Note: the PDK is modified. The flow below ran on ASAP7 with modified .lib files, in which the cells' delays, pin capacitances and power were randomly rescaled. The results are therefore not those of the original ASAP7. The other PDK files (.lef, .gds, wire RC) are unchanged.

### src/rtl/sher_vi_pkg.sv
// Shared SHER-VI definitions: opcodes, fetch FSM encodings and instruction field boundaries.
// Used by both the fetch unit and the control unit.
package sher_vi_pkg;

  localparam int CODE_W   = 5;
  localparam int OPND_W   = 27;
  localparam int CODE_MSB = 31;
  localparam int CODE_LSB = 27;
  localparam int OPND_MSB = 26;
  localparam int OPND_LSB = 0;

  localparam logic [CODE_W-1:0] OP_MAKE   = 5'd0;
  localparam logic [CODE_W-1:0] OP_ADDSP  = 5'd1;
  localparam logic [CODE_W-1:0] OP_ARITH  = 5'd2;
  localparam logic [CODE_W-1:0] OP_BRANCH = 5'd3;
  localparam logic [CODE_W-1:0] OP_SUBSP  = 5'd5;
  localparam logic [CODE_W-1:0] OP_JUMP   = 5'd19;

  typedef enum logic [2:0] {
    ST_IDLE   = 3'd0,
    ST_REQ    = 3'd1,
    ST_WAIT   = 3'd2,
    ST_DECODE = 3'd3,
    ST_EXEC   = 3'd4,
    ST_HALT   = 3'd5
  } fetch_state_e;

endpackage

### src/rtl/sher_vi_opcode_check.sv
// Combinational opcode legality check, shared by fetch and control.
module sher_vi_opcode_check
  import sher_vi_pkg::*;
(
  input  logic [CODE_W-1:0] code,
  output logic              legal
);

  always_comb begin
    legal = 1'b0;
    case (code)
      OP_MAKE, OP_ADDSP, OP_ARITH, OP_BRANCH, OP_SUBSP, OP_JUMP: legal = 1'b1;
      default:                                                   legal = 1'b0;
    endcase
  end

endmodule

### src/rtl/sher_vi_fetch_unit.sv
// SHER-VI instruction fetch unit: fetches from memory, decodes legality, holds the
// instruction for the control unit, and advances or redirects the PC on completion.
module sher_vi_fetch_unit
  import sher_vi_pkg::*;
#(
  parameter logic [31:0] RESET_PC = 32'h0000_0000,
  parameter int          PC_STEP  = 4
) (
  input  logic              clk,
  input  logic              rst_n,
  output logic [31:0]       mem_addr,
  output logic              mem_rd,
  input  logic              mem_ack,
  input  logic [31:0]       mem_rdata,
  output logic [CODE_W-1:0] code,
  output logic [OPND_W-1:0] operand,
  output logic              instr_valid,
  input  logic              ctrl_done,
  input  logic              pc_load,
  input  logic [31:0]       pc_target,
  output logic [31:0]       pc,
  output logic              illegal,
  output logic [2:0]        fetch_state
);

  fetch_state_e state_q, state_d;
  logic [31:0]  pc_q;
  logic [31:0]  ir_q;
  logic         illegal_q;
  logic         legal;
  logic         fetching;
  logic         retire;

  sher_vi_opcode_check u_opcode_check (
    .code  (ir_q[CODE_MSB:CODE_LSB]),
    .legal (legal)
  );

  // mem_ack only matters while a request is outstanding
  assign fetching = (state_q == ST_REQ) || (state_q == ST_WAIT);
  assign retire   = (state_q == ST_EXEC) && ctrl_done;

  always_comb begin
    state_d = state_q;
    case (state_q)
      ST_IDLE:   state_d = ST_REQ;
      ST_REQ:    state_d = mem_ack ? ST_DECODE : ST_WAIT;
      ST_WAIT:   if (mem_ack) state_d = ST_DECODE;
      ST_DECODE: state_d = legal ? ST_EXEC : ST_HALT;
      ST_EXEC:   if (ctrl_done) state_d = ST_REQ;
      ST_HALT:   state_d = ST_HALT;
      default:   state_d = ST_IDLE;
    endcase
  end

  always_ff @(posedge clk or negedge rst_n) begin
    if (!rst_n) begin
      state_q   <= ST_IDLE;
      pc_q      <= RESET_PC;
      ir_q      <= '0;
      illegal_q <= 1'b0;
    end else begin
      state_q <= state_d;
      if (fetching && mem_ack) ir_q <= mem_rdata;
      if (retire) pc_q <= pc_load ? pc_target : pc_q + 32'(PC_STEP);
      if ((state_q == ST_DECODE) && !legal) illegal_q <= 1'b1;
    end
  end

  // Handshake outputs decode from state only, never from inputs
  assign mem_rd      = fetching;
  assign instr_valid = (state_q == ST_EXEC);
  assign mem_addr    = pc_q;
  assign pc          = pc_q;
  assign illegal     = illegal_q;
  assign code        = ir_q[CODE_MSB:CODE_LSB];
  assign operand     = ir_q[OPND_MSB:OPND_LSB];
  assign fetch_state = state_q;

endmodule

### config.mk
export PLATFORM = asap7
export DESIGN_NAME = sher_vi_fetch_unit
export DESIGN_NICKNAME = d
export VERILOG_FILES = /design/src/rtl/sher_vi_pkg.sv /design/src/rtl/sher_vi_opcode_check.sv /design/src/rtl/sher_vi_fetch_unit.sv
export SDC_FILE = /design/constraint.sdc
export NUM_CORES = 1
export LEC_CHECK = 0
export BC_NLDM_LIB_FILES = /design/modified/asap7sc7p5t_AO_RVT_FF_nldm_211120.lib /design/modified/asap7sc7p5t_INVBUF_RVT_FF_nldm_220122.lib /design/modified/asap7sc7p5t_OA_RVT_FF_nldm_211120.lib /design/modified/asap7sc7p5t_SIMPLE_RVT_FF_nldm_211120.lib /design/modified/asap7sc7p5t_SEQ_RVT_FF_nldm_220123.lib
export BUFFER_PORTS_ARGS = -buffer_cell BUFx4_ASAP7_75t_R
export CAP_MARGIN = 15
export CORE_UTILIZATION = 30
export CORNER = BC
export DETAILED_ROUTE_END_ITERATION = 16
export PLACE_DENSITY = 0.59
export SLEW_MARGIN = 20
export SYNTH_ARGS = -nofsm -noshare
export SYNTH_HDL_FRONTEND = slang
export SYNTH_SLANG_ARGS = --single-unit
### constraint.sdc
# times in ps, capacitances in fF
create_clock -name clk -period 403 [get_ports clk]
set_clock_uncertainty 20 [all_clocks]
set_input_delay 100.75 -clock clk [delete_from_list [all_inputs] [get_ports clk]]
set_output_delay 100.75 -clock clk [all_outputs]
set_load 10 [all_outputs]
### asap7_excerpts/config.mk
# From asap7/config.mk (excerpt)
# A value set with ?= is a default, which the design's own settings replace.
export DONT_USE_CELLS          = *x1p*_ASAP7* *xp*_ASAP7*
export DONT_USE_CELLS          += SDF* ICG*
export IO_PLACER_H             ?= M4
export IO_PLACER_V             ?= M5
export PLACE_DENSITY ?= 0.60
export MIN_ROUTING_LAYER       ?= M2
export MIN_CLK_ROUTING_LAYER   ?= M4
export MAX_ROUTING_LAYER       ?= M7
### asap7_excerpts/tech.lef
# From asap7/lef/asap7_tech_1x_201209.lef (excerpt)
LAYER M1
  TYPE ROUTING ;
  DIRECTION VERTICAL ;
  PITCH 0.036 ;
  WIDTH 0.018 ;
END M1
LAYER M2
  TYPE ROUTING ;
  DIRECTION HORIZONTAL ;
  WIDTH 0.018 ;
  PITCH 0.045 0.036 ;
END M2
LAYER M3
  TYPE ROUTING ;
  DIRECTION VERTICAL ;
  PITCH 0.036 ;
  WIDTH 0.018 ;
END M3
LAYER M4
  TYPE ROUTING ;
  DIRECTION HORIZONTAL ;
  PITCH 0.048 ;
  WIDTH 0.024 ;
END M4
LAYER M5
  TYPE ROUTING ;
  DIRECTION VERTICAL ;
  PITCH 0.048 ;
  WIDTH 0.024 ;
END M5
LAYER M6
  TYPE ROUTING ;
  DIRECTION HORIZONTAL ;
  PITCH 0.064 ;
  WIDTH 0.032 ;
END M6
LAYER M7
  TYPE ROUTING ;
  DIRECTION VERTICAL ;
  PITCH 0.064 ;
  WIDTH 0.032 ;
  TYPE ROUTING ;
  DIRECTION VERTICAL ;
END M7
# From asap7/lef/asap7sc7p5t_28_R_1x_220121a.lef (excerpt)
SITE asap7sc7p5t
  CLASS CORE ;
  SIZE 0.054 BY 0.270 ;
END asap7sc7p5t
### asap7_excerpts/setRC.tcl
# From asap7/setRC.tcl (excerpt)
# Resistance in kohm and capacitance in fF, per um of wire. Final timing uses extracted values instead.
set_layer_rc -layer M2 -resistance 4.62311E-02 -capacitance 1.84542E-01
set_layer_rc -layer M3 -resistance 3.63251E-02 -capacitance 1.53955E-01
set_layer_rc -layer M4 -resistance 2.03083E-02 -capacitance 1.89434E-01
set_layer_rc -layer M5 -resistance 1.93005E-02 -capacitance 1.71593E-01
set_layer_rc -layer M6 -resistance 1.18619E-02 -capacitance 1.76146E-01
set_layer_rc -layer M7 -resistance 1.25311E-02 -capacitance 1.47030E-01
set_wire_rc -signal -resistance 3.23151E-02 -capacitance 1.73323E-01
set_wire_rc -clock -resistance 5.13971E-02 -capacitance 1.44549E-01
### asap7_excerpts/modified/cells.lib
/* modified .lib: these are not the original PDK's values */
/* Excerpt of the modified library that the flow read. It holds, for a selection of cell families,
   the type with the most instances after synthesis (run 1). It also covers part of the worst setup
   path after layout (run 1). Some of that path's arcs have their delay table, with only the index
   points near the path's slews and loads. Further tables are examples, with their first few index
   points only. Units and nominal conditions, the same in each file, are given once. Other cells,
   attributes and tables are omitted. */
/* /design/modified/asap7sc7p5t_AO_RVT_FF_nldm_211120.lib (modified) */
library (asap7sc7p5t_AO_RVT_FF_nldm_211120) {
  delay_model : table_lookup;
  capacitive_load_unit (1,ff);
  leakage_power_unit : "1pW";
  time_unit : "1ps";
  voltage_unit : "1V";
  input_threshold_pct_fall : 50;
  input_threshold_pct_rise : 50;
  nom_voltage : 0.77;
  output_threshold_pct_fall : 50;
  output_threshold_pct_rise : 50;
  slew_lower_threshold_pct_fall : 10;
  slew_lower_threshold_pct_rise : 10;
  slew_upper_threshold_pct_fall : 90;
  slew_upper_threshold_pct_rise : 90;
  lu_table_template (delay_template_7x7_x1) {
    variable_1 : input_net_transition;
    variable_2 : total_output_net_capacitance;
  }
  power_lut_template (power_template_7x7_x1) {
    variable_1 : input_transition_time;
    variable_2 : total_output_net_capacitance;
  }
  cell (AO21x1_ASAP7_75t_R) {
    area : 0.08748;
    leakage_power () {
      value : 106.62;
    }
    pin (Y) {
      direction : output;
      function : "(A1 * A2) + (B)";
      timing () {
        related_pin : "A1";
        timing_sense : positive_unate;
        timing_type : combinational;
        cell_rise (delay_template_7x7_x1) {
          index_1 ("5, 10, 20");
          index_2 ("0.72, 1.44, 2.88");
          values ( \
            "16.1202, 19.094, 24.4206", \
            "17.268, 20.2467, 25.5662", \
            "19.1684, 22.2016, 27.5777" \
          );
        }
      }
      internal_power () {
        related_pin : "B";
        when : "(!A1 * !A2)";
        rise_power (power_template_7x7_x1) {
          index_1 ("5, 10");
          index_2 ("0.72, 1.44, 2.88");
          values ( \
            "0.114598, 0.119989, 0.124665", \
            "0.109095, 0.113532, 0.118371" \
          );
        }
      }
    }
    pin (A1) {
      direction : input;
      capacitance : 0.644808;
    }
    pin (A2) {
      direction : input;
      capacitance : 0.65954;
    }
    pin (B) {
      direction : input;
      capacitance : 0.659842;
    }
  }
}
/* /design/modified/asap7sc7p5t_INVBUF_RVT_FF_nldm_220122.lib (modified) */
library (asap7sc7p5t_INVBUF_RVT_FF_nldm_211120) {
  lu_table_template (delay_template_7x7_x1) {
    variable_1 : input_net_transition;
    variable_2 : total_output_net_capacitance;
  }
  power_lut_template (power_template_7x7_x1) {
    variable_1 : input_transition_time;
    variable_2 : total_output_net_capacitance;
  }
  cell (BUFx2_ASAP7_75t_R) {
    area : 0.0729;
    leakage_power () {
      value : 92.1973;
    }
    pin (Y) {
      direction : output;
      function : "A";
      internal_power () {
        related_pin : "A";
        rise_power (power_template_7x7_x1) {
          index_1 ("5, 10");
          index_2 ("1.44, 2.88, 5.76");
          values ( \
            "0.346973, 0.362807, 0.379613", \
            "0.336587, 0.350375, 0.366374" \
          );
        }
      }
    }
    pin (A) {
      direction : input;
      capacitance : 0.617435;
    }
  }
  cell (BUFx4_ASAP7_75t_R) {
    area : 0.10206;
    pin (Y) {
      direction : output;
      function : "A";
      timing () {
        related_pin : "A";
        timing_sense : positive_unate;
        timing_type : combinational;
        cell_rise (delay_template_7x7_x1) {
          index_1 ("5, 10");
          index_2 ("5.76, 11.52");
          values ( \
            "22.67, 27.6179", \
            "24.4465, 29.4391" \
          );
        }
      }
    }
    pin (A) {
      direction : input;
      capacitance : 0.622704;
    }
  }
  cell (INVx1_ASAP7_75t_R) {
    area : 0.04374;
    leakage_power () {
      value : 28.7023;
    }
    pin (Y) {
      direction : output;
      function : "!A";
      timing () {
        related_pin : "A";
        timing_sense : negative_unate;
        timing_type : combinational;
        cell_rise (delay_template_7x7_x1) {
          index_1 ("5, 10, 20");
          index_2 ("0.72, 1.44, 2.88");
          values ( \
            "5.25102, 7.24765, 11.1574", \
            "6.74533, 8.94786, 12.84", \
            "8.86007, 11.7857, 16.3958" \
          );
        }
      }
    }
    pin (A) {
      direction : input;
      capacitance : 0.74525;
    }
  }
}
/* /design/modified/asap7sc7p5t_OA_RVT_FF_nldm_211120.lib (modified) */
library (asap7sc7p5t_OA_RVT_FF_nldm_211120) {
  lu_table_template (delay_template_7x7_x1) {
    variable_1 : input_net_transition;
    variable_2 : total_output_net_capacitance;
  }
  cell (OA21x2_ASAP7_75t_R) {
    area : 0.10206;
    leakage_power () {
      value : 139.704;
    }
    pin (Y) {
      direction : output;
      function : "(A1 * B) + (A2 * B)";
      timing () {
        related_pin : "A1";
        timing_sense : positive_unate;
        timing_type : combinational;
        cell_rise (delay_template_7x7_x1) {
          index_1 ("5, 10, 20");
          index_2 ("1.44, 2.88");
          values ( \
            "14.2021, 16.5", \
            "15.5291, 17.8276", \
            "18.0734, 20.3482" \
          );
        }
      }
    }
    pin (A1) {
      direction : input;
      capacitance : 0.680193;
    }
    pin (A2) {
      direction : input;
      capacitance : 0.713339;
    }
    pin (B) {
      direction : input;
      capacitance : 0.699953;
    }
  }
}
/* /design/modified/asap7sc7p5t_SIMPLE_RVT_FF_nldm_211120.lib (modified) */
library (asap7sc7p5t_SIMPLE_RVT_FF_nldm_250407) {
  lu_table_template (delay_template_7x7) {
    variable_1 : input_net_transition;
    variable_2 : total_output_net_capacitance;
  }
  cell (AND2x2_ASAP7_75t_R) {
    area : 0.08748;
    pin (Y) {
      direction : output;
      function : "(A * B)";
      timing () {
        related_pin : "B";
        timing_sense : positive_unate;
        timing_type : combinational;
        cell_rise (delay_template_7x7) {
          index_1 ("10, 20, 40");
          index_2 ("1.44, 2.88");
          values ( \
            "17.6081, 20.3587", \
            "20.5414, 23.2905", \
            "24.42, 27.2247" \
          );
        }
      }
    }
    pin (A) {
      direction : input;
      capacitance : 0.616424;
    }
    pin (B) {
      direction : input;
      capacitance : 0.628942;
    }
  }
  cell (AND3x1_ASAP7_75t_R) {
    area : 0.08748;
    cell_leakage_power : 48.3617;
    leakage_power () {
      value : 48.3617;
    }
    pin (Y) {
      direction : output;
      function : "(A * B * C)";
    }
    pin (A) {
      direction : input;
      capacitance : 0.712121;
    }
    pin (B) {
      direction : input;
      capacitance : 0.667567;
    }
    pin (C) {
      direction : input;
      capacitance : 0.703505;
    }
  }
  cell (NAND2x1_ASAP7_75t_R) {
    area : 0.08748;
    cell_leakage_power : 51.8462;
    leakage_power () {
      value : 51.8462;
    }
    pin (Y) {
      direction : output;
      function : "(!A) + (!B)";
      timing () {
        related_pin : "A";
        timing_sense : negative_unate;
        timing_type : combinational;
        cell_rise (delay_template_7x7) {
          index_1 ("5, 10");
          index_2 ("0.72, 1.44");
          values ( \
            "7.36719, 9.26934", \
            "8.92428, 10.8378" \
          );
        }
      }
    }
    pin (A) {
      direction : input;
      capacitance : 1.42425;
    }
    pin (B) {
      direction : input;
      capacitance : 1.42633;
    }
  }
  cell (NOR2x1_ASAP7_75t_R) {
    area : 0.08748;
    cell_leakage_power : 43.5793;
    leakage_power () {
      value : 43.5793;
    }
    pin (Y) {
      direction : output;
      function : "(!A * !B)";
      timing () {
        related_pin : "A";
        timing_sense : negative_unate;
        timing_type : combinational;
        cell_rise (delay_template_7x7) {
          index_1 ("5, 10");
          index_2 ("0.72, 1.44");
          values ( \
            "5.01103, 6.40619", \
            "5.91112, 7.35081" \
          );
        }
      }
    }
    pin (A) {
      direction : input;
      capacitance : 1.00228;
    }
    pin (B) {
      direction : input;
      capacitance : 1.01585;
    }
  }
  cell (OR4x1_ASAP7_75t_R) {
    area : 0.10206;
    cell_leakage_power : 96.9719;
    leakage_power () {
      value : 96.9719;
    }
    pin (Y) {
      direction : output;
      function : "(A) + (B) + (C) + (D)";
      timing () {
        related_pin : "A";
        timing_sense : positive_unate;
        timing_type : combinational;
        cell_rise (delay_template_7x7) {
          index_1 ("5, 10");
          index_2 ("0.72, 1.44, 2.88");
          values ( \
            "12.6871, 15.3066, 20.2193", \
            "14.4998, 17.1225, 22.0496" \
          );
        }
      }
    }
    pin (A) {
      direction : input;
      capacitance : 0.755469;
    }
    pin (B) {
      direction : input;
      capacitance : 0.705692;
    }
    pin (C) {
      direction : input;
      capacitance : 0.704184;
    }
    pin (D) {
      direction : input;
      capacitance : 0.725009;
    }
  }
  cell (TIEHIx1_ASAP7_75t_R) {
    area : 0.04374;
    cell_leakage_power : 0.968628;
    leakage_power () {
      value : 0.968628;
    }
    pin (H) {
      direction : output;
      function : "1";
    }
  }
  cell (XOR2x2_ASAP7_75t_R) {
    area : 0.16038;
    cell_leakage_power : 170.338;
    leakage_power () {
      value : 170.338;
    }
    pin (Y) {
      direction : output;
      function : "(A * !B) + (!A * B)";
      timing () {
        related_pin : "B";
        timing_sense : non_unate;
        timing_type : combinational;
        cell_rise (delay_template_7x7) {
          index_1 ("20, 40, 80");
          index_2 ("1.44, 2.88, 5.76");
          values ( \
            "32.3216, 35.3123, 40.4097", \
            "37.3705, 40.3478, 45.4386", \
            "44.7303, 47.7116, 52.8121" \
          );
        }
      }
    }
    pin (A) {
      direction : input;
      capacitance : 1.10537;
    }
    pin (B) {
      direction : input;
      capacitance : 1.20073;
    }
  }
}
/* /design/modified/asap7sc7p5t_SEQ_RVT_FF_nldm_220123.lib (modified) */
library (asap7sc7p5t_SEQ_RVT_FF_nldm_220123) {
  lu_table_template (delay_template_7x7) {
    variable_1 : input_net_transition;
    variable_2 : total_output_net_capacitance;
  }
  power_lut_template (passive_power_template_7x1) {
    variable_1 : input_transition_time;
  }
  cell (DFFASRHQNx1_ASAP7_75t_R) {
    area : 0.37908;
    leakage_power () {
      value : 125.843;
    }
    pin (QN) {
      direction : output;
      function : "IQN";
      timing () {
        related_pin : "CLK";
        timing_sense : non_unate;
        timing_type : rising_edge;
        cell_rise (delay_template_7x7) {
          index_1 ("5, 10, 20, 40");
          index_2 ("2.88, 5.76, 11.52");
          values ( \
            "51.862, 62.7014, 81.14", \
            "53.5734, 64.4105, 82.8905", \
            "56.606, 67.4465, 85.9196", \
            "61.0057, 71.8454, 90.311" \
          );
        }
      }
    }
    pin (CLK) {
      direction : input;
      capacitance : 0.578625;
      internal_power () {
        when : "(!D * !RESETN * !SETN * !QN)";
        rise_power (passive_power_template_7x1) {
          index_1 ("5, 10, 20");
          values ( \
            "0.351225, 0.346143, 0.341221" \
          );
        }
      }
    }
    pin (D) {
      direction : input;
      capacitance : 0.716943;
    }
    pin (RESETN) {
      direction : input;
      capacitance : 0.923345;
    }
    pin (SETN) {
      direction : input;
      capacitance : 1.33913;
    }
    ff (IQN,IQNN) {
      clear : "!SETN";
      clocked_on : "CLK";
      next_state : "!D";
      preset : "!RESETN";
    }
  }
}
# results with the modified .lib
Yosys cells after proc, flatten, opt, wreduce, memory -nomap -nowiden
Cells that the tools add are included. Widths: inputs -> output; s select.

Bits in registers: 68. Logic and storage cells: 33. Bits of input ports: 69. Output and inout bits: 102.

Equal/unequal tests: 12. $add $sub $neg: 1. Reductions and logical operators: 9. Mux-type cells: 7.

Operator list (number): $add 32x3->32 const B (1); $mux 32 (1); $pmux 3 s6 (1); $eq 5x2->1 const B (2); $eq 3x2->1 const B (2); $eq 3x3->1 const B (2); $mux 3 (2); $reduce_or 6->1 (1); $eq 5x1->1 const B (1); $eq 5x3->1 const B (1); $eq 5x5->1 const B (1); $logic_not 5->1 (1); $eq 3x1->1 const B (1); $logic_and 1x1->1 (3); $logic_not 3->1 (1); $mux 1 (3); $ne 2x1->1 const B (1); $ne 2x2->1 const B (1); $reduce_and 2->1 (1); $logic_not 1->1 (1); $logic_or 1x1->1 (1).

Longest topological paths before layout
Gate-level depths: netlist (run 1).

Word-level depth: 5. Gate-level depth with buffers: 7. Mapped depth without buffers: 5.

By module
A second synthesis (run 1) with hierarchy kept.

Cell total of the unflattened synthesis: 499. Area, all modules: 62.709 µm².

Modules (own cells, without submodules): sher_vi_fetch_unit (times used 1, sequential area each 25.777 µm², area an instance 62.242 µm², cells an instance 493); sher_vi_opcode_check (times used 1, sequential area each 0.000 µm², area an instance 0.467 µm², cells an instance 6).

Least setup slack after synthesis (run 1)
Ideal clock, no wire load.

Path kind: reg-to-reg. Start: register pc_q[2] (netlist: mem_addr[2]). End: register pc_q[25] (netlist: mem_addr[25]). Setup time: 16.8 ps. Clock period less this slack: 297.1 ps. Arrival time: 260.3 ps. Slack: 105.9 ps. Data required time: 366.2 ps. Stages on the path, launching flop included: 8. Buffers on the path: 2. Cell sequence: DFFASRHQNx1 > OR5x1 > BUFx6f > OR4x2 > BUFx6f > OR5x1 > AOI21x1 > AO21x2.

Word-level cells in the longest chain between the ends: 2.

Ends and longest elaborated chain: from (decl) (RTL line sher_vi_fetch_unit.sv:27) `logic [31:0] pc_q;`; from (signal assigned) (RTL line sher_vi_fetch_unit.sv:65) `if (retire) pc_q <= pc_load ? pc_target : pc_q + 32'(PC_STEP);`; $add 32x3->32 (RTL line sher_vi_fetch_unit.sv:65); $mux 32 (RTL line sher_vi_fetch_unit.sv:65).

No other way between the ends. A chain may end at the register's enable or synchronous reset.

Worst setup path in the final report (run 1)
Start: register state_q[1] (netlist: fetch_state[1]). End: output mem_rd.

Word-level cells in the longest chain between the ends: 2. Elaborated cells on any way between the ends: 3. Classes of those cells: 2 x eq/ne; 1 x reduce/logical.

Ends and longest elaborated chain: from (decl) (RTL line sher_vi_fetch_unit.sv:26) `fetch_state_e state_q, state_d;`; from (signal assigned) (RTL line sher_vi_fetch_unit.sv:63) `state_q <= state_d;`; $eq 3x1->1 or $eq 3x2->1 (tied branches) (RTL line sher_vi_fetch_unit.sv:40) `assign fetching = (state_q == ST_REQ) || (state_q == ST_WAIT);`; $logic_or 1x1->1 (*) (RTL line sher_vi_fetch_unit.sv:40); to (decl) (RTL line sher_vi_fetch_unit.sv:12) `output logic mem_rd,`.

Mark *: on every way between the ends. The rest lies on a longest branch, timed or not.

Use of the excerpt's cells after synthesis (run 1)
Instances and area: INVx1 (number 76, area 3.324 µm²); DFFASRHQNx1 (number 68, area 25.777 µm²); AO21x1 (number 67, area 5.861 µm²); BUFx2 (number 56, area 4.082 µm²); NOR2x1 (number 44, area 3.849 µm²); OR4x1 (number 19, area 1.939 µm²); OA21x2 (number 16, area 1.633 µm²); AND3x1 (number 15, area 1.312 µm²); NAND2x1 (number 9, area 0.787 µm²); AND2x2 (number 7, area 0.612 µm²); XOR2x2 (number 1, area 0.160 µm²); TIEHIx1 (number 1, area 0.044 µm²); other types (22) (number 85, area 10.016 µm²); all cells (number 464, area 59.399 µm²).

Cell delays on the worst setup path of the routed design (run 1)
Extracted parasitics: loads include the wires, and delays are computed at the effective capacitance, not at the whole load.

Path kind: reg-to-output. Launch clock arrival: 53.6 ps.

Arcs: DFFASRHQNx1 (pins CLK->QN, edges rise->rise, wire delay to the input 0.0 ps, slew at the input 19.3 ps, load capacitance 6.67 fF, arc delay 69.8 ps); XOR2x2 (pins B->Y, edges rise->rise, wire delay to the input 0.9 ps, slew at the input 56.5 ps, load capacitance 2.28 fF, arc delay 42.1 ps); AND2x2 (pins B->Y, edges rise->rise, wire delay to the input 0.2 ps, slew at the input 13.9 ps, load capacitance 0.96 fF, arc delay 17.8 ps); BUFx4 (pins A->Y, edges rise->rise, wire delay to the input 0.1 ps, slew at the input 8.4 ps, load capacitance 10.25 fF, arc delay 27.2 ps).

Arrival time: 212.8 ps. Data required time: 282.2 ps. Slack: 69.5 ps.

# results with the modified .lib
==> metrics.md, run 1 <==
| Metric | Value |
|---|---|
| Outcome | complete, no violations |
| Area occupied by multi-input gates | 25.63 um2 |
| Clock Path Buffers | 2 |
| Worst hold slack | 29.12 ps |
| Setup TNS | 0 ps |
| Placed instance area | 78.82 um2 |
| Slowest-stage cell, CP | DFFASRHQNx1 |
| MaxCap Viol Count | 0 |
| Storage element area | 25.78 um2 |
| Slowest stage delay, CP | 70 ps |
| CP Cell Sequence | XOR2x2, AND2x2, BUFx4 |
| Die ar. | 258.3 um2 |
| Final hold vios | 0 |
| Pin count of the biggest net entering global routing | 69 |
| Sequential area share after synthesis | 43.40% |
| Setup Viol. Count Final | 0 |
| IO Count | 171 |
| Synth-to-layout area growth | 35.25% |
| H-Tree Depth | 3 |
| Fin worst setup slack | 69.47 ps |
| Overall routed net length | 1572 um |
| Slew @ Worst Pin | 183.5 ps |
| Critical path type | flop to output port |
| Synth top area share | 43.40% |
| RePlAce Congestion | 0.5417 |
| First-pass iteration count of the detailed router | 3 |
| Post-route design area | 80.34 um2 |
| Final nets | 728 |
| DR vias/cell | 6.454 |
| Period minus WS final | 333.5 ps |
| CP endpoint kind | output port |
| Die height | 16.07 um |
| Dpl hpwl | 1195 um |
| Worst vdd ir | 5.416 mV |
| Clock Sinks | 68 |
| Port Buf Inserts | 170 |
| All-Layer GR Usage | 7.418% |
| # diodes | 0 |
| Area leader, netlist | DFFASRHQNx1 |
| Hold_buf cts | 0 |
| Slew HR | 42.65% |
| HP Class | flop to flop |
| Post-Syn Instances | 464 |
| Post-Place Setup Slack | 90.29 ps |
| Later-pin clock latency in the skew report | 54 ps |
| LEAKAGE | 41.28 nW |
| Setup crit start kind | flop |
| DRT antenna net count | 0 |
| Post-Syn Area per Cell | 0.1280 um2 |
| Max Clk Rate | 2998 MHz |
| Remaining DRCs | 0 |
| Number of buffers created by CTS | 9 |
| Starting density of the core | 30.72% |
| CTS tree | built |
| Yosys cell types | 34 |
| Quantity of gates resized following cts | 0 |
| Worst path required time | 282 ps |
| Global-route wire length before repair | 2452 um |
| Synth Warn # | 1 |
| Synth area leaders | DFFASRHQNx1 (43%), AO21x1 (9.9%), BUFx2 (6.9%) |
| FILL cells | 971 |
| Async SR Flop Fraction | 100.0% |
| Synthesized cell area | 59.40 um2 |
| Overflow after GRT | 0 |
| Number of global-route vias before repair | 4734 |
| Width of the die | 16.07 um |
| Worst EP arrival | 213 ps |
| Clk slew on worst S/H paths | 19 ps |
| Site Rows | 51 |
| Per-cell routed wire length | 2.055 um |
| CP max FO | 8 |
| Share of layout cells above drive strength 1 | 35.14% |
| Post-synth top flop | DFFASRHQNx1 |
| Power per cell area | 28920 nW/um2 |
| Setup bufs post-CTS | 0 |
| Tcrit/Tclk final | 82.76% |
| Via count | 4937 |
| DR iter-0 viols | 88 |
| Unrepaired setup endpoints after global routing | no |
| Placeable Area | 193.3 um2 |
| Fin. max-slew vios | 0 |
| Synthesized flop and latch total | 68 |
| Root buffer selected by CTS | BUFx4 |
==> metal layers <==
metal,share of wire [%],GRT usage [%],routed length (um)
M7,0,0,0
M6,0,0,0
M5,9.6,4.705,151
M4,7.4,2.440,116
M3,48,14.52,748
M2,35,14.89,555
==> critical path: cells and delay by family (launching register included) <==
kind	cells	cell delay [ps]
XOR/XNOR	1	42
flip-flops	1	70
buffers and inverters	1	27
AND/OR/NAND/NOR	1	18
==> cell usage in the layout, fill, tap and decap left out, types with 5 or more instances in the layout <==
| cell type | n |
|---|---|
| OAI21x1 | 8 |
| NOR2x1 | 44 |
| AOI22x1 | 5 |
| DFFASRHQNx1 | 68 |
| AO22x1 | 12 |
| OR5x1 | 8 |
| TIEHIx1 | 68 |
| OR4x1 | 19 |
| OR2x2 | 9 |
| AND2x2 | 7 |
| AO21x1 | 67 |
| OR3x1 | 14 |
| BUFx4 | 179 |
| AND3x1 | 14 |
| NAND2x1 | 9 |
| INVx1 | 76 |
| OA21x2 | 16 |
==> cells in the mapped netlist, types with 4 or more instances <==
cell type,n
OR3x1,14
NAND2x1,9
OR5x1,8
OR4x1,19
AO22x1,12
OA21x2,16
DFFASRHQNx1,68
OR2x2,9
AO21x1,67
AOI21x1,4
OAI21x1,8
AND3x1,15
INVx1,76
AOI22x1,5
BUFx2,56
NOR2x1,44
AND2x2,7
==> per-stage QoR <==
step                util, %  power [mW]  cells
floorplan                 -       1.664    531
global placement      40.77       2.107    750
detailed placement    40.77       2.114    750
CTS                   41.55       2.335    765
global route          41.55       2.382    765
finish                41.55       2.324    765
==> kinds of logic after synthesis <==
family / after synthesis / share of synthesized area [%]
DFF: 68 / 43.40
and+or+nand+nor: 132 / 20.81
AOI/OAI and AO/OA: 126 / 22.04
other: 1 / 0.07364
buffers and inverters: 136 / 13.40
xor gates and xnor gates: 1 / 0.2700
==> worst paths after layout <==
check,start,endpoint,slack [ps],depth (start not counted)
max in group asynchronous,rst_n,ir_q[7]$_DFFE_PN0P_,263,1
hold reg to reg,mem_addr[26]$_DFFE_PN0P_,mem_addr[26]$_DFFE_PN0P_,29,1
min in group asynchronous,rst_n,mem_addr[25]$_DFFE_PN0P_,49,1
setup / recovery,fetch_state[1]$_DFFE_PN0P_,mem_rd,69,3
hold / removal,mem_addr[26]$_DFFE_PN0P_,mem_addr[26]$_DFFE_PN0P_,29,1
setup reg to reg,mem_addr[11]$_DFFE_PN0P_,mem_addr[31]$_DFFE_PN0P_,83,5
==> flip-flops by register name (all words and copies together) (netlist names) <==
register and count:
illegal 1, ir_q 32, fetch_state 3, mem_addr 32
==> where the power goes <==
group	total, mW	internal, mW	switching (mW)
registers	0.563	0.431	0.133
logic	1.54	0.651	0.886
clock network	0.223	0.124	0.0987
total	2.32	1.21	1.12
==> layout make-up <==
cell class | instances | area share (%)
Multi-Input combinational cell | 259 | 31.91
Inverter | 76 | 4.138
Tie cell | 68 | 3.702
Timing Repair Buffer | 177 | 22.58
Clock inverter | 1 | 0.07260
Clock buffer | 14 | 1.815
Sequential cell | 68 | 32.09
Tap cell | 102 | 3.702
No activity file was read; power rests on OpenSTA's default activity.
==> inputs of run 2 (changes only) <==
Clock period 403 ps to 341 ps, I/O delays scaled along.
# results with the modified .lib
==> run 2 against run 1 <==
Against the previous run:
- critical path depth unchanged
- worst setup slack worse by 45 ps
- largest power group unchanged
- critical path type unchanged
- first-iteration DRC count up 30%
==> metrics.md, run 2 (same netlist as run 1, synthesis figures left out) <==
| Metric | Value |
|---|---|
| Outcome | complete, no violations |
| IO Count | 171 (unchanged) |
| Combinational share of power | 67.9% (+1.7 points) |
| Util after Layout | 42.15% (+0.60 points) |
| Per-cell routed wire length | 2.023 um (-1.5%) |
| Root buffer selected by CTS | BUFx4 |
| Worst path required time | 236 ps (-47 ps) |
| Power per cell area | 34100 nW/um2 (+18%) |
| Share of power burned in registers | 23.0% (-1.3 points) |
| HP Class | primary input to async pin |
| Slew @ Worst Pin | 207.1 ps (+23.58 ps) |
| Worst hold slack | 23.58 ps (-5.546 ps) |
| Tcrit/Tclk final | 92.89% |
| Remaining DRCs | 0 (unchanged) |
| RePlAce Congestion | 0.5429 (+0.22%) |
| Unrepaired setup endpoints after global routing | no |
| Setup Viol. Count Final | 0 (unchanged) |
| Delay-heaviest family, CP | flip-flops |
| Global-route wire length before repair | 2469 um (+0.69%) |
| Overall routed net length | 1574 um (+0.13%) |
| Final hold vios | 0 (unchanged) |
| Setup bufs post-CTS | 0 (unchanged) |
| Max Clk Rate | 3157 MHz |
| Most frequent cells in the layout | BUFx4 (179), INVx1 (76), DFFASRHQNx1 (68), TIEHIx1 (68), AO21x1 (67) |
| Worst vdd ir | 5.584 mV (+3.1%) |
| Starting density of the core | 30.72% (unchanged) |
| Final nets | 740 (+1.6%) |
| Critical path type | flop to output port |
| Hold_buf cts | 0 (unchanged) |
| CP bufs+invs | 1 (unchanged) |
| Width of the die | 16.07 um (unchanged) |
| Placeable Area | 193.3 um2 (unchanged) |
| # diodes | 0 (unchanged) |
| Share of layout cells above drive strength 1 | 36.39% (+1.2 points) |
| Worst R2R Setup Slack | 31 ps (-52 ps) |
| Number of buffers created by CTS | 9 (unchanged) |
| CP Cell Sequence | XOR2x2, AND2x2, BUFx4 |
| Placed Cells | 762 (+1.6%) |
| Post-Layout Cell Count | 778 (+1.7%) |
| Slowest-stage cell, CP | DFFASRHQNx1 |
| Setup crit start kind | flop |
| MaxCap Viol Count | 0 (unchanged) |
| Int Power | 1.437 mW (+19%) |
| H-Tree Depth | 3 (unchanged) |
| DRT antenna net count | 0 (unchanged) |
| Die height | 16.07 um (unchanged) |
| Die ar. | 258.3 um2 (unchanged) |
| Dpl hpwl | 1225 um (+2.5%) |
| All-Layer GR Usage | 7.429% (+0.011 points) |
| Sw frac | 48.27% (+0.17 points) |
| Clock Sinks | 68 (unchanged) |
| Worst EP arrival | 212 ps (about the same) |
| CP max FO | 8 (unchanged) |
| Via count | 4924 (-0.26%) |
| Placed instance area | 79.99 um2 (+1.5%) |
| CP endpoint kind | output port |
| Post-route design area | 81.49 um2 (+1.4%) |
| CTS tree | built |
| Sw power | 1.341 mW (+20%) |
| Setup TNS | 0 ps (unchanged) |
| Commonest non-fill, non-tap cell in the layout | BUFx4 |
| LEAKAGE | 42.39 nW (+2.7%) |
| Site Rows | 51 (unchanged) |
| Fin. max-slew vios | 0 (unchanged) |
| Period minus WS final | 316.8 ps |
| First-pass iteration count of the detailed router | 4 (+1) |
| Clock Path Buffers | 2 (unchanged) |
| Synth-to-layout area growth | 37.19% |
| Slowest stage delay, CP | 70 ps (about the same) |
| Port Buf Inserts | 170 (unchanged) |
| Later-pin clock latency in the skew report | 54 ps (about the same) |
| Quantity of gates resized following cts | 0 (unchanged) |
| DR iter-0 viols | 114 (+30%) |
| Clk pwr share | 9.1% (-0.5 points) |
| Clk slew on worst S/H paths | 21 ps (about the same) |
| Overflow after GRT | 0 (unchanged) |
| DR vias/cell | 6.329 (-1.9%) |
| Pin count of the biggest net entering global routing | 69 (unchanged) |
| Slew HR | 35.28% (-7.4 points) |
| Number of global-route vias before repair | 4762 (+0.59%) |
==> run 2: changes by cell type in the layout (fill, tap and decap cells not counted) <==
cell / delta
INVx3: +2
BUFx6f: +2
INVx2: +1
BUFx4f: -3
BUFx3: +10
INVx5: +2
BUFx2: -1
==> run 2: worst register-to-register path, delay by kind of cell, from the launching register on <==
family / cells / stage delay, ps
flops: 1 / 63
simple gates: 5 / 213
==> run 2: power by group through the flow <==
stage               Clock [mW]  Sequential (mW)  Combinational, mW
floorplan                    0            0.640               1.33
global placement             0            0.647               1.89
detailed placement           0            0.650               1.89
CTS                      0.256            0.641               1.90
global route             0.266            0.650               1.93
finish                   0.252            0.640               1.89
==> run 2: final cells by class <==
class,count,area [um2]
Inverter,76,3.324
Multi-Input combinational cell,259,25.63
Fill cell,1006,111.8
Clock inverter,6,0.4666
Tap cell,102,2.974
Timing Repair Buffer,189,19.30
Clock buffer,10,1.035
Tie cell,68,2.974
Sequential cell,68,25.78
==> run 2: final timing paths <==
check | from | end | cells after the start
worst min register to register | mem_addr[23]$_DFFE_PN0P_ | mem_addr[23]$_DFFE_PN0P_ | 1
worst max-delay path | fetch_state[1]$_DFFE_PN0P_ | mem_rd | 3
worst min-delay path | rst_n | mem_addr[24]$_DFFE_PN0P_ | 1
max in group asynchronous | rst_n | ir_q[13]$_DFFE_PN0P_ | 1
min in group clk | mem_addr[23]$_DFFE_PN0P_ | mem_addr[23]$_DFFE_PN0P_ | 1
worst max register to register | mem_addr[18]$_DFFE_PN0P_ | mem_addr[31]$_DFFE_PN0P_ | 5
==> run 2: stage by stage <==
stage / power, mW / worst slack (ps)
floorplan: 1.967 / 43.94
global placement: 2.537 / 40.17
detailed placement: 2.544 / 37.56
CTS: 2.794 / 21.40
global route: 2.849 / 16.16
finish: 2.779 / 24.24
==> run 2: routing by layer <==
layer | global-route usage (%) | up-vias | wire length [um]
M3 | 14.19 | 344 | 744
M1 | - | 1867 | -
M5 | 4.845 | 0 | 155
M7 | 0 | - | 0
M2 | 15.62 | 2569 | 561
M4 | 2.003 | 144 | 113
M6 | 0 | 0 | 0
==> inputs of run 3 (changes only) <==
Clock period 341 ps to 350 ps, I/O delays scaled along.
# results with the modified .lib
==> run 3 against run 2 <==
Against the previous run:
- final cell count down 0.26%
- combinational power down 3%
- first-iteration DRC count up 7.0%
- sequential power down 2%
- via count up 1.8%
- largest cell class unchanged
==> metrics.md, run 3 (same netlist as run 1, synthesis figures left out) <==
| Metric | Value |
|---|---|
| Via count | 5014 (+1.8%) |
| Setup Viol. Count Final | 0 (unchanged) |
| Worst path required time | 243 ps (+7 ps) |
| Setup bufs post-CTS | 0 (unchanged) |
| Overflow after GRT | 0 (unchanged) |
| Slew @ Worst Pin | 195.8 ps (-11.34 ps) |
| H-Tree Depth | 3 (unchanged) |
| CP max FO | 8 (unchanged) |
| # diodes | 0 (unchanged) |
| All-Layer GR Usage | 7.593% (+0.16 points) |
| Post-Place Setup Slack | 39.67 ps (+2.106 ps) |
| CP bufs+invs | 1 (unchanged) |
| Util after Layout | 41.93% (-0.22 points) |
| Worst vdd ir | 6.304 mV (+13%) |
| IO Count | 171 (unchanged) |
| Fin. max-slew vios | 0 (unchanged) |
| Critical path type | flop to output port |
| Synth-to-layout area growth | 36.48% |
| CTS tree | built |
| Power per cell area | 33230 nW/um2 (-2.5%) |
| First-pass iteration count of the detailed router | 3 (-1) |
| Worst hold slack | 22.24 ps (-1.334 ps) |
| DR iter-0 viols | 122 (+7.0%) |
| Width of the die | 16.07 um (unchanged) |
| DRT antenna net count | 0 (unchanged) |
| Fin worst setup slack | 29.86 ps (+5.619 ps) |
| Per-cell routed wire length | 2.085 um (+3.1%) |
| HP Class | primary input to async pin |
| Slowest-stage cell, CP | DFFASRHQNx1 |
| CP Cell Sequence | XOR2x2, AND2x2, BUFx4 |
| Tcrit/Tclk final | 91.47% |
| Final hold vios | 0 (unchanged) |
| RePlAce Congestion | 0.5426 (about the same) |
| Overall routed net length | 1618 um (+2.8%) |
| Pin count of the biggest net entering global routing | 69 (unchanged) |
| Outcome | complete, no violations |
| Most frequent cells in the layout | BUFx4 (179), INVx1 (76), DFFASRHQNx1 (68), TIEHIx1 (68), AO21x1 (67) |
| Dpl hpwl | 1241 um (+1.3%) |
| Site Rows | 51 (unchanged) |
| Clock Sinks | 68 (unchanged) |
| Delay-heaviest family, CP | flip-flops |
| Setup crit start kind | flop |
| Remaining DRCs | 0 (unchanged) |
| Later-pin clock latency in the skew report | 54 ps (about the same) |
| Hold_buf cts | 0 (unchanged) |
| Number of global-route vias before repair | 4807 (+0.94%) |
| Max Clk Rate | 3124 MHz |
| Clk slew on worst S/H paths | 21 ps (about the same) |
| Slew HR | 38.82% (+3.5 points) |
| Placeable Area | 193.3 um2 (unchanged) |
| Unrepaired setup endpoints after global routing | no |
| Final nets | 738 (-0.27%) |
| Port Buf Inserts | 170 (unchanged) |
| Die height | 16.07 um (unchanged) |
| Commonest non-fill, non-tap cell in the layout | BUFx4 |
| MaxCap Viol Count | 0 (unchanged) |
| Starting density of the core | 30.72% (unchanged) |
| Number of buffers created by CTS | 9 (unchanged) |
| CP endpoint kind | output port |
| Slowest stage delay, CP | 71 ps (about the same) |
| Global-route wire length before repair | 2521 um (+2.1%) |
| Share of layout cells above drive strength 1 | 36.20% (-0.19 points) |
| Clock Path Buffers | 2 (unchanged) |
| Die ar. | 258.3 um2 (unchanged) |
| DR vias/cell | 6.461 (+2.1%) |
| Root buffer selected by CTS | BUFx4 |
| Total power | 2.694 mW (-3.0%) |
| Quantity of gates resized following cts | 0 (unchanged) |
| Period minus WS final | 320.1 ps |
| Worst EP arrival | 213 ps (about the same) |
| LEAKAGE | 41.85 nW (-1.3%) |
| Setup TNS | 0 ps (unchanged) |
-- run 3: cell types whose count changed in the layout (fill, tap and decap cells not counted) --
cell    delta
INVx4      +1
BUFx3      +1
BUFx2      +1
INVx2      +2
INVx3      -2
INVx5      -2
BUFx6f     -3
-- run 3: per-stage QoR --
stage | area (um2) | std cells
floorplan | 62.33 | 531
global placement | 79.64 | 760
detailed placement | 79.64 | 760
CTS | 81.06 | 776
global route | 81.06 | 776
finish | 81.06 | 776
-- run 3: area by class of cell --
type,count,area [um2]
Sequential cell,68,25.78
Timing Repair Buffer,187,18.95
Tie cell,68,2.974
Clock inverter,5,0.3208
Tap cell,102,2.974
Fill cell,1023,112.3
Multi-Input combinational cell,259,25.63
Clock buffer,11,1.108
Inverter,76,3.324
-- run 3: final timing paths --
| path | startpoint | end | slack (ps) | cells past startpoint |
|---|---|---|---|---|
| worst max-delay path | fetch_state[1]$_DFFE_PN0P_ | mem_rd | 30 | 3 |
| worst min-delay path | rst_n | mem_addr[24]$_DFFE_PN0P_ | 22 | 1 |
| worst max register to register | mem_addr[21]$_DFFE_PN0P_ | mem_addr[31]$_DFFE_PN0P_ | 33 | 5 |
| worst min register to register | mem_addr[26]$_DFFE_PN0P_ | mem_addr[26]$_DFFE_PN0P_ | 29 | 1 |
| max in group asynchronous | rst_n | ir_q[16]$_DFFE_PN0P_ | 227 | 1 |
| min in group clk | mem_addr[26]$_DFFE_PN0P_ | mem_addr[26]$_DFFE_PN0P_ | 29 | 1 |
-- run 3: where the power goes --
| part | switching [mW] | internal [mW] | leakage, nW | total [mW] |
|---|---|---|---|---|
| logic | 1.05 | 0.777 | 35.7 | 1.83 |
| clock network | 0.120 | 0.118 | 1.04 | 0.238 |
| registers | 0.135 | 0.495 | 5.14 | 0.630 |
-- run 3: routing by layer --
layer	GRT usage (%)	part of all wire [%]	routed length [um]	vias to the layer above
M1	-	-	-	1863
M5	4.861	9.2	149	0
M6	0	0	0	0
M4	1.973	7.9	128	142
M7	0	0	0	-
M3	14.60	48	777	348
M2	15.99	35	563	2661
